$ cat config.mk
export PLATFORM = asap7
export DESIGN_NAME = register_file_flat
export DESIGN_NICKNAME = d
export VERILOG_FILES = /design/src/rtl/register_file_if.sv /design/src/rtl/register_file.sv /design/src/flat_wrapper.sv
export SDC_FILE = /design/constraint.sdc
export NUM_CORES = 1
export LEC_CHECK = 0
export BUFFER_PORTS_ARGS = -buffer_cell BUFx2_ASAP7_75t_R
export CAP_MARGIN = 10
export CORE_UTILIZATION = 56
export CORNER = TC
export DETAILED_ROUTE_END_ITERATION = 6
export PLACE_DENSITY = 0.77
export SYNTH_ARGS = -nofsm -noshare
export SYNTH_HDL_FRONTEND = slang
export SYNTH_SLANG_ARGS = --single-unit
$ cat constraint.sdc
# times in ps, capacitances in fF
create_clock -name clk -period 296 [get_ports clk]
set_input_delay 14.8 -clock clk [delete_from_list [all_inputs] [get_ports clk]]
set_output_delay 14.8 -clock clk [all_outputs]
set_load 2 [all_outputs]
$ cat src/rtl/register_file_if.sv
// Register file bus: write port from writeback plus two read ports to the ALU.
// The master drives addresses and write data; the slave (the register file) drives read data.
interface register_file_if #(
   parameter int unsigned DATA_WIDTH = 8,
   parameter int unsigned ADDR_WIDTH = 3
);
   logic                  write_enable;
   logic [ADDR_WIDTH-1:0] write_reg;
   logic [DATA_WIDTH-1:0] write_data;
   logic [ADDR_WIDTH-1:0] read_reg1;
   logic [ADDR_WIDTH-1:0] read_reg2;
   logic [DATA_WIDTH-1:0] read_data1;
   logic [DATA_WIDTH-1:0] read_data2;

   modport master (
      output write_enable, write_reg, write_data, read_reg1, read_reg2,
      input  read_data1, read_data2
   );

   modport slave (
      input  write_enable, write_reg, write_data, read_reg1, read_reg2,
      output read_data1, read_data2
   );
endinterface

$ cat src/rtl/register_file.sv
// General-purpose register file: 2**ADDR_WIDTH entries, two combinational read ports,
// one synchronous write port, asynchronous active-low clear.
// Optional feature: define REGFILE_BYPASS_EN to forward same-cycle write data to the
// read ports before the capturing edge.
module register_file #(
   parameter int unsigned DATA_WIDTH = 8,
   parameter int unsigned ADDR_WIDTH = 3
) (
   input  logic           clk,
   input  logic           rst_n,
   register_file_if.slave rf
);
   localparam int unsigned Depth = 2 ** ADDR_WIDTH;

   logic [DATA_WIDTH-1:0] regs_q [Depth];
   logic [DATA_WIDTH-1:0] regs_d [Depth];

   // Next state: only the addressed entry takes write data, and only when enabled, so
   // undriven address/data cannot disturb storage while writes are off.
   always_comb begin
      for (int unsigned i = 0; i < Depth; i++) begin
         regs_d[i] = regs_q[i];
         if (rf.write_enable == 1'b1 && rf.write_reg == ADDR_WIDTH'(i)) begin
            regs_d[i] = rf.write_data;
         end
      end
   end

   // Storage: asynchronous clear overrides any simultaneous write.
   always_ff @(posedge clk or negedge rst_n) begin
      if (!rst_n) begin
         for (int unsigned i = 0; i < Depth; i++) begin
            regs_q[i] <= '0;
         end
      end else begin
         for (int unsigned i = 0; i < Depth; i++) begin
            regs_q[i] <= regs_d[i];
         end
      end
   end

   // Read port 1: stored contents, optionally overridden by an in-flight write.
   always_comb begin
      rf.read_data1 = regs_q[rf.read_reg1];
`ifdef REGFILE_BYPASS_EN
      if (rst_n && rf.write_enable == 1'b1 && rf.read_reg1 == rf.write_reg) begin
         rf.read_data1 = rf.write_data;
      end
`endif
   end

   // Read port 2: same behaviour as port 1.
   always_comb begin
      rf.read_data2 = regs_q[rf.read_reg2];
`ifdef REGFILE_BYPASS_EN
      if (rst_n && rf.write_enable == 1'b1 && rf.read_reg2 == rf.write_reg) begin
         rf.read_data2 = rf.write_data;
      end
`endif
   end
endmodule

$ cat src/flat_wrapper.sv
// flat-port wrapper written by rule: the top's interface ports become plain ports
module register_file_flat 
#(
   parameter int unsigned DATA_WIDTH = 8,
   parameter int unsigned ADDR_WIDTH = 3
)
  (clk, rst_n, rf_write_enable, rf_write_reg, rf_write_data, rf_read_reg1, rf_read_reg2, rf_read_data1, rf_read_data2);
  register_file_if #(.DATA_WIDTH(DATA_WIDTH), .ADDR_WIDTH(ADDR_WIDTH)) rf_i ();
  input  logic clk;
  input  logic rst_n;
  input wire logic [$bits(rf_i.write_enable)-1:0] rf_write_enable;
  input wire logic [$bits(rf_i.write_reg)-1:0] rf_write_reg;
  input wire logic [$bits(rf_i.write_data)-1:0] rf_write_data;
  input wire logic [$bits(rf_i.read_reg1)-1:0] rf_read_reg1;
  input wire logic [$bits(rf_i.read_reg2)-1:0] rf_read_reg2;
  output wire logic [$bits(rf_i.read_data1)-1:0] rf_read_data1;
  output wire logic [$bits(rf_i.read_data2)-1:0] rf_read_data2;
  assign rf_i.write_enable = rf_write_enable;
  assign rf_i.write_reg = rf_write_reg;
  assign rf_i.write_data = rf_write_data;
  assign rf_i.read_reg1 = rf_read_reg1;
  assign rf_i.read_reg2 = rf_read_reg2;
  assign rf_read_data1 = rf_i.read_data1;
  assign rf_read_data2 = rf_i.read_data2;
  register_file #(.DATA_WIDTH(DATA_WIDTH), .ADDR_WIDTH(ADDR_WIDTH)) u_core (.clk(clk), .rst_n(rst_n), .rf(rf_i));
endmodule
==> results of run 1 <==
[synth_stat cells]
master	instances	area share
OA211x2	64	0.13
BUFx2	6	0.0075
NAND2x1	80	0.12
AND2x2	4	0.0060
BUFx4f	1	0.0020
AND4x1	4	0.0070
AND3x1	2	0.0030
INVx1	37	0.028
INVx2	1	0.0010
NOR2x1	53	0.079
BUFx3	3	0.0045
AO21x1	48	0.072
OA21x2	16	0.028
BUFx6f	12	0.030
DFFASRHQNx1	64	0.42
TIEHIx1	1	0.00075
OR4x1	18	0.031
BUFx12f	8	0.036
[cell type report]
| cell class | instances | area (sq um) | share of cell area |
|---|---|---|---|
| sequential | 64 | 24.26 | 0.3690 |
| multi-input combinational | 289 | 27.70 | 0.4214 |
| clock inverter | 1 | 0.07290 | 0.001109 |
| inverter | 38 | 1.677 | 0.02550 |
| tap | 74 | 2.158 | 0.03282 |
| tie | 64 | 2.799 | 0.04258 |
| clock buffer | 15 | 1.487 | 0.02262 |
| timing repair buffer | 69 | 5.584 | 0.08494 |
[final timing paths]
kind / slack (ps) / to / start / cells after the start
max: 24 / rf_read_data1[0] / u_core.regs_q[48] / 4
min: 9 / u_core.regs_q[43] / rst_n / 5
max reg2reg: 156 / u_core.regs_q[49] / u_core.regs_q[49] / 2
min reg2reg: 70 / u_core.regs_q[45] / u_core.regs_q[45] / 2
max in group asynchronous: 224 / u_core.regs_q[40] / rst_n / 5
min in group clk: 11 / u_core.regs_q[62] / rf_write_data[6] / 4
[layout by cell type (no fill, tap or decap), drive strengths merged]
master and count:
OR4 18, AND3 2, NOR2 53, DFFASRHQN 64
NAND2 80, AND2 4, BUF 84, OA211 64
INV 39, TIEHI 64, OA21 16, AND4 4
AO21 48
[kinds of logic (layout without fill, tap and decap cells)]
logic type | after synthesis | in the layout
other | 1 | 64
buffers and inverters | 68 | 123
DFF | 64 | 64
AOI/OAI and AO/OA | 128 | 128
and+or+nand+nor | 161 | 161
[power groups by stage]
stage	logic (mW)	registers [mW]	clock network [mW]
6_report	0.235	0.344	0.173
5_1_grt	0.247	0.348	0.183
4_1_cts	0.235	0.344	0.174
3_5_place_dp	0.229	0.351	0
3_3_place_gp	0.226	0.351	0
2_1_floorplan	0.193	0.345	0
[layer usage]
metal	share of wire	up-vias	track usage
M2	0.38	2359	0.2499
M6	0	0	0
M1	-	1600	-
M4	0.12	30	0.02005
M3	0.48	289	0.1935
M7	0	-	0
M5	0.024	0	0.03179
[per-stage QoR]
step	util	power [mW]	setup slack [ps]	cell area (sq um)	cells
after global routing	0.6482	0.7783	11.78	65.74	614
after global placement	0.6185	0.5765	64.88	62.72	578
after floorplan	-	0.5389	124.7	61.10	485
after CTS	0.6482	0.7525	23.17	65.74	614
after detailed placement	0.6185	0.5797	63.09	62.72	578
final	0.6482	0.7526	24.38	65.74	614
[critical path, delay by kind of cell, from the launching register on]
family | cells | cell delay, ps
compound gates | 1 | 40
simple gates | 2 | 52
flops | 1 | 76
buf+inv | 1 | 24
==> results_dict.tcl, run 1 <==
set metrics [dict create \
    drc_errors 0 \
    synthXorXnorAreaFrac 0 \
    synth_adder_area_share 0 \
    p_per_area_nw_per_um2 11450 \
    p_switching_mw 0.2530 \
    clk_latency_ps 63 \
    cts_buffers 9 \
    synth_compound_area_frac 0.2279 \
    cp_slowest_cell "DFFASRHQNx1" \
    grt_overflow 0 \
    largestRegisters "u_core.regs_q: 64 flops" \
    ctsHoldBuffers 20 \
    final_nets 555 \
    finalCriticalPeriod_ps 271.6 \
    ctsResizeCount 0 \
    m4_length_um 141 \
    first_global_vias 3688 \
    synthesis.yosys.warnings 1 \
    pwr-share-seq 0.458 \
    grt_max_degree 35 \
    slowest_delay_ps 76 \
    endpoint_kind "output pin" \
    fillers 589 \
    grt_usage 0.1006 \
    cap_violations 0 \
    p_comb_frac 0.313 \
    largest-register "u_core.regs_q" \
    postCtsSetupBuffers 0 \
    viasPerCell 6.967 \
    die_w_um 12.21 \
    diodes 0 \
    critPathMaxFanout 3 \
    largest_reg_flops 64 \
    internal_power_mw 0.4996 \
    drtIter0Drc 96 \
    hp-class "in -> async" \
    drive_above_1_share 0.3148 \
    cts_tree "done" \
    wl_m3_um 576 \
    post-dp-hpwl_um 804.2 \
    synth_comb_area_leader "simple AND/OR/NAND/NOR gates" \
    coreArea_sq_um 101.4 \
    tightest_slew_ps 157.6 \
    fin_crit_sh 0.9176 \
    drtAntennaViolNets 0 \
    drv_slew 0 \
    die_h_um 12.21 \
    syn_area_sq_um 58.35 \
    crit_arrival_ps 257 \
    finalSetupTns_ps 0 \
    skew_ps 0 \
    wl_per_cell_um 1.963 \
    path_cells "NAND2x1, OA211x2, OR4x1, BUFx2" \
    yosys.area_share.simple 0.2469 \
    cts_sinks 64 \
    num_vias 4278 \
    slew_headroom 0.5076 \
    m2Wirelength_um 458 \
    syn_avg_cell_area_sq_um 0.1383 \
    ys_seq_elements 64 \
    grt_pass1_wl_mm 1.887 \
    cts_root_buffer "BUFx2" \
    rows 37 \
    dr.pass1.iters 3 \
    ir_drop_mv 3.510 \
    p_leak_nw 42.93 \
    fmax_mhz 3682 \
    switching_share 0.3361 \
    htree_levels 3 \
    port_buffers 35 \
    ys_seq_area_frac 0.4158 \
    hold_viol_final 0 \
    critPathKind "reg -> out" \
    synthCells 422 \
    io_pins 36 \
    timing.hold.ws_ps 9.129 \
    die-area_sq_um 149.0 \
    worstPathRequired_ps 281 \
    rsz0062_at_grt "false" \
    setup_viol 0 \
    gp_congestion 0.5563 \
    clk_path_buf_depth 2 \
    routed_wl_mm 1.205 \
    ys_types 18 \
    clockPowerShare 0.230 \
    initial_core_util 0.5753 \
    status "complete, no violations" \
    area_growth_pct 12.67 \
    clkTransAtPathRegs_ps 34 \
    start_kind "flop" \
]
(Power assumes the default switching activity.)
==> run 2, diff against run 1 <==
--- a/config.mk
+++ b/config.mk
@@ -5,12 +5,13 @@
 export SDC_FILE = /design/constraint.sdc
 export NUM_CORES = 1
 export LEC_CHECK = 0
-export BUFFER_PORTS_ARGS = -buffer_cell BUFx2_ASAP7_75t_R
+export ABC_AREA = 1
 export CAP_MARGIN = 10
 export CORE_UTILIZATION = 56
 export CORNER = TC
 export DETAILED_ROUTE_END_ITERATION = 6
-export PLACE_DENSITY = 0.77
+export DONT_BUFFER_PORTS = 1
+export PLACE_DENSITY = 0.74
 export SYNTH_ARGS = -nofsm -noshare
 export SYNTH_HDL_FRONTEND = slang
 export SYNTH_SLANG_ARGS = --single-unit
==> run 2 against run 1 <==
Via count is 8.7% higher. Routed wire length increased by 11%. Clock power increased by 6%. Critical path type unchanged.
==> results_dict.tcl, run 2 <==
set metrics [dict create \
    largest_reg_flops 64 \
    worstPathRequired_ps 281 \
    synth.area.top_cells "DFFASRHQNx1 36%, NAND2x1 12%, OAI21x1 11%" \
    final_cell_mix "96 x NAND2x1, 82 x NOR2x1, 64 x OAI21x1, 64 x DFFASRHQNx1, 64 x TIEHIx1" \
    crit_start "u_core.regs_q[50]" \
    grt_max_degree 65 \
    endpoint_kind "output pin" \
    yosysTopAreaCellShare 0.3599 \
    synthesis.yosys.warnings 1 \
    clk_path_buf_depth 2 \
    worstHoldStart "rf_write_data[4]" \
    syn_avg_cell_area_sq_um 0.1248 \
    initial_core_util 0.5722 \
    rows 40 \
    die_w_um 12.97 \
    drive_above_1_share 0.2079 \
    final_nets 645 \
    cts_sinks 64 \
    syn_area_sq_um 67.40 \
    ys_seq_elements 64 \
    cap_violations 0 \
    largestRegisters "u_core.regs_q: 64 flops" \
    cts_root_buffer "BUFx4" \
    routed_wl_mm 1.338 \
    clkTransAtPathRegs_ps 23 \
    finalSetupTns_ps 0 \
    critPathMaxFanout 3 \
    grt_pass1_wl_mm 2.179 \
    yosys_most_used_dff "DFFASRHQNx1" \
    timing.hold.ws_ps 4.006 \
    synthCells 540 \
    ys_types 20 \
    hp-class "in -> reg" \
    die_h_um 12.97 \
    cts_buffers 9 \
    viasPerCell 6.549 \
    finalCriticalPeriod_ps 235.6 \
    cts_tree "done" \
    ys_top_cells_by_count "96 x NAND2x1, 82 x NOR2x1, 64 x DFFASRHQNx1, 64 x OAI21x1, 56 x INVx1" \
    ir_drop_mv 4.197 \
    critPathKind "reg -> out" \
    slew_headroom 0.6243 \
    rsz0062_at_grt "false" \
    tightest_slew_ps 120.2 \
    ys_seq_area_frac 0.3599 \
    fin_ws_ps 60.39 \
    port_buffers 0 \
    area_growth_pct 10.56 \
    gp_congestion 0.5566 \
    reg2reg_from "u_core.regs_q[19]" \
    p_leak_nw 48.15 \
    grt_use_m4 0.02225 \
    status "complete, no violations" \
    crit_arrival_ps 221 \
    drtIter0Drc 136 \
    drc_errors 0 \
    final_common_cell "NAND2x1" \
    die-area_sq_um 168.2 \
    diodes 0 \
    largest-register "u_core.regs_q" \
    io_pins 36 \
    post-dp-hpwl_um 954.6 \
    coreArea_sq_um 117.8 \
    fmax_mhz 4244 \
    setup_viol 0 \
    grt_overflow 0 \
    busiest_layer "M2" \
    drv_slew 0 \
    clk_latency_ps 61 \
    grt_usage 0.1030 \
    first_global_vias 4353 \
    fin_crit_sh 0.7960 \
    dr.pass1.iters 3 \
    final_area_sq_um 74.52 \
    skew_ps 0 \
    yosysMostFrequentCell "NAND2x1" \
    start_kind "flop" \
    p_total_mw 0.7541 \
    synthArstFlopShare 1.000 \
    globalRoutem2Util 0.2409 \
    p_per_area_nw_per_um2 10120 \
    synth_top_area_cell "DFFASRHQNx1" \
    grt_use_m3 0.2140 \
    dp_slack_ps 104.9 \
    drtAntennaViolNets 0 \
    postPlaceCellArea_sq_um 69.93 \
    num_vias 4650 \
    hold_viol_final 0 \
    wl_per_cell_um 1.885 \
    htree_levels 3 \
]
==> run 2: changes by cell type in the layout (fill, tap and decap cells not counted), sizes merged <==
cell,before,now
NAND2,80,104
AND2,4,34
OAI21,0,64
AND3,2,0
AOI21,0,32
BUF,84,51
INV,39,69
OA211,64,0
NOR2,53,84
AND4,4,0
OR4,18,0
==> run 2: worst max-delay path: stages, from the launching register on <==
cell and delay [ps]:
DFFASRHQNx1 74, AND2x2 31, NOR2x1 13, OAI21x1 11, NAND2x1 28
==> run 2: timing repair <==
item | 4_1_cts | 5_1_grt
setup buffers | 0 | 0
endpoints found under the hold margin | 111 | 0
hold buffers | 37 | 0
==> run 2: area by class of cell <==
type | instances | area, sq um
clock buffer | 12 | 1.371
timing repair buffer | 39 | 3.251
tie | 64 | 2.799
tap | 80 | 2.333
sequential | 64 | 24.26
inverter | 65 | 2.989
multi-input combinational | 382 | 37.19
clock inverter | 4 | 0.3208
fill | 637 | 43.29
==> run 2: path summary, 6_finish.rpt <==
check                                    endpoint  slack (ps)  cells after the start
worst max-delay path             rf_read_data2[2]          60                      4
worst min-delay path            u_core.regs_q[36]           4                      3
worst max register to register  u_core.regs_q[19]         144                      3
worst min register to register   u_core.regs_q[4]          75                      2
max in group asynchronous       u_core.regs_q[55]         246                      4
min in group asynchronous       u_core.regs_q[27]           5                      4
==> run 2: where the power goes <==
part / leakage (nW) / switching [mW] / internal [mW]
clock: 2.05 / 0.0950 / 0.0889
sequential: 11.1 / 0.0247 / 0.277
combinational: 35.0 / 0.159 / 0.110
==> run 2: through the flow <==
stage               instances  utilization
floorplan                 603            -
global placement          657       0.5936
detailed placement        657       0.5936
CTS                       710       0.6326
global route              710       0.6326
finish                    710       0.6326
==> run 2: cells by family (layout without fill, tap and decap cells) <==
kind of cell    after synthesis  after routing  share of synthesized area
buf+inv                      93            120                    0.08761
compound gates              160            160                     0.2542
simple gates                222            222                     0.2976
flops                        64             64                     0.3599
other cells                   1             64                  0.0006489
==> run 2: routing by layer <==
| layer | vias to the layer above | wire length, um | part of all wire |
|---|---|---|---|
| M7 | - | 0 | 0 |
| M6 | 0 | 0 | 0 |
| M4 | 44 | 120 | 0.090 |
| M2 | 2546 | 499 | 0.37 |
| M5 | 0 | 35 | 0.026 |
| M3 | 265 | 682 | 0.51 |
| M1 | 1795 | - | - |
==> run 3, diff against run 2 <==
--- a/config.mk
+++ b/config.mk
@@ -5,7 +5,7 @@
 export SDC_FILE = /design/constraint.sdc
 export NUM_CORES = 1
 export LEC_CHECK = 0
-export ABC_AREA = 1
+export ABC_AREA = 0
 export CAP_MARGIN = 10
 export CORE_UTILIZATION = 56
 export CORNER = TC
==> constraint.sdc (replaced) <==
# times in ps, capacitances in fF
create_clock -name clk -period 240 [get_ports clk]
set_input_delay 12 -clock clk [delete_from_list [all_inputs] [get_ports clk]]
set_output_delay 12 -clock clk [all_outputs]
set_load 2 [all_outputs]
==> run 3 against run 2 <==
The flow now finishes with violations (negative hold slack, negative setup slack). Die area fell by 11%. Routed wire length is 4.8% lower. Final area decreased by 9.1%. Critical path type unchanged. Critical endpoint is now rf_read_data1[5].
==> results_dict.tcl, run 3 (synthesized netlist as in run 1, its figures left out) <==
set metrics [dict create \
    status "finished with violations" \
    violations "negative hold slack, negative setup slack" \
    num_vias 4353 \
    die_w_um 12.21 \
    grt_use_m3 0.2282 \
    globalRoutem2Util 0.2392 \
    p_per_area_nw_per_um2 14220 \
    ir_drop_mv 5.804 \
    fin_ws_ps -5.019 \
    timing.hold.ws_ps -2.752 \
    slew_headroom 0.6126 \
    clk_latency_ps 63 \
    critPathMaxFanout 3 \
    grt_max_degree 65 \
    skew_ps 0 \
    io_pins 36 \
    initial_core_util 0.5753 \
    coreArea_sq_um 101.4 \
    r2r_cells 4 \
    die_h_um 12.21 \
    cts_tree "done" \
    final_common_cell "NAND2x1" \
    drtAntennaViolNets 0 \
    grt_pass1_wl_mm 2.008 \
    area_growth_pct 16.09 \
    crit_buf_inv 0 \
    start_kind "flop" \
    gp_congestion 0.5452 \
    postPlaceCellArea_sq_um 59.30 \
    critPathKind "reg -> out" \
    post-dp-hpwl_um 786.8 \
    cp_slowest_cell "DFFASRHQNx1" \
    endpoint_kind "output pin" \
    busiest_layer "M2" \
    hold_viol_final 1 \
    worstPathRequired_ps 228 \
    drc_errors 0 \
    largest-register "u_core.regs_q" \
    rows 37 \
    wl_per_cell_um 2.000 \
    finalCriticalPeriod_ps 245.0 \
    setup_viol 16 \
    cts_sinks 64 \
    drv_slew 0 \
    diodes 0 \
    clkTransAtPathRegs_ps 32 \
    hp-class "in -> async" \
    grt_overflow 0 \
    viasPerCell 6.834 \
    grt_usage 0.1067 \
    path_delay_family "flip-flops" \
    cts_root_buffer "BUFx2" \
    slowest_delay_ps 74 \
    die-area_sq_um 149.0 \
    fillers 561 \
    fin_crit_sh 1.021 \
    tightest_slew_ps 124.0 \
    p_leak_nw 45.59 \
    cap_violations 0 \
    grt_use_m4 0.02860 \
    final_nets 578 \
    final_area_sq_um 67.74 \
    clk_path_buf_depth 2 \
    rsz0062_at_grt "true" \
    cp.depth 3 \
    placed_cells 537 \
    cts_buffers 9 \
    drtIter0Drc 144 \
    crit_arrival_ps 233 \
    first_global_vias 3987 \
    largest_reg_flops 64 \
    dr.pass1.iters 4 \
    path_cells "NAND2x1, OA211x2, OR4x1" \
    fmax_mhz 4081 \
    htree_levels 3 \
    largestRegisters "u_core.regs_q: 64 flops" \
    routed_wl_mm 1.274 \
    drive_above_1_share 0.3428 \
    port_buffers 0 \
    final_cell_mix "80 x NAND2x1, 64 x OA211x2, 64 x DFFASRHQNx1, 64 x TIEHIx1, 60 x BUFx2" \
    layoutNonFillerInstCount 637 \
]
==> run 3: worst register-to-register path: stages, from the launching register on <==
cell and delay, ps:
DFFASRHQNx1 76, BUFx3 28, NOR2x1 11, AO21x1 20
BUFx2 19
==> run 3: power by group <==
group / internal [mW] / switching (mW)
Combinational: 0.187 / 0.137
Sequential: 0.357 / 0.0624
Clock: 0.109 / 0.110
==> run 3: metrics by stage <==
step                setup TNS (ps)  setup WS (ps)  total power [mW]    util
floorplan                        0          71.46            0.6646       -
global placement                 0          63.29            0.6613  0.5847
detailed placement               0          62.08            0.6660  0.5847
CTS                         -81.20         -6.670            0.9596  0.6649
global route                -212.2         -14.99            0.9943  0.6679
finish                      -55.50         -5.019            0.9633  0.6679
==> run 3: cell type report <==
type	instances	area [sq um]	area share
Timing Repair Buffer	92	7.509	0.1108
Sequential cell	64	24.26	0.3582
Clock inverter	1	0.07290	0.001076
Tie cell	64	2.799	0.04133
Tap cell	74	2.158	0.03186
Multi-Input combinational cell	289	27.70	0.4090
Inverter	38	1.677	0.02475
Clock buffer	15	1.560	0.02303
==> run 3: final timing paths <==
check | start | end | slack (ps)
max | u_core.regs_q[53] | rf_read_data1[5] | -5
min | rst_n | u_core.regs_q[43] | -3
max reg2reg | u_core.regs_q[23] | u_core.regs_q[23] | 74
min reg2reg | u_core.regs_q[43] | u_core.regs_q[43] | 70
max in group asynchronous | rst_n | u_core.regs_q[41] | 193
min in group clk | rf_write_reg[1] | u_core.regs_q[16] | 6
==> run 3: layer usage <==
layer	part of all wire	vias to the layer above	wire length, um
M7	0	-	0
M6	0	0	0
M5	0.025	0	32
M4	0.12	41	157
M3	0.51	323	649
M2	0.34	2343	435
M1	-	1646	-
==> run 3: repair_timing <==
item                       in CTS  in global routing
pin swaps                      55                 39
hold buffers                   48                  3
setup endpoints to repair      16                 16
hold endpoints to repair      128                  3
setup buffers                  32                  1
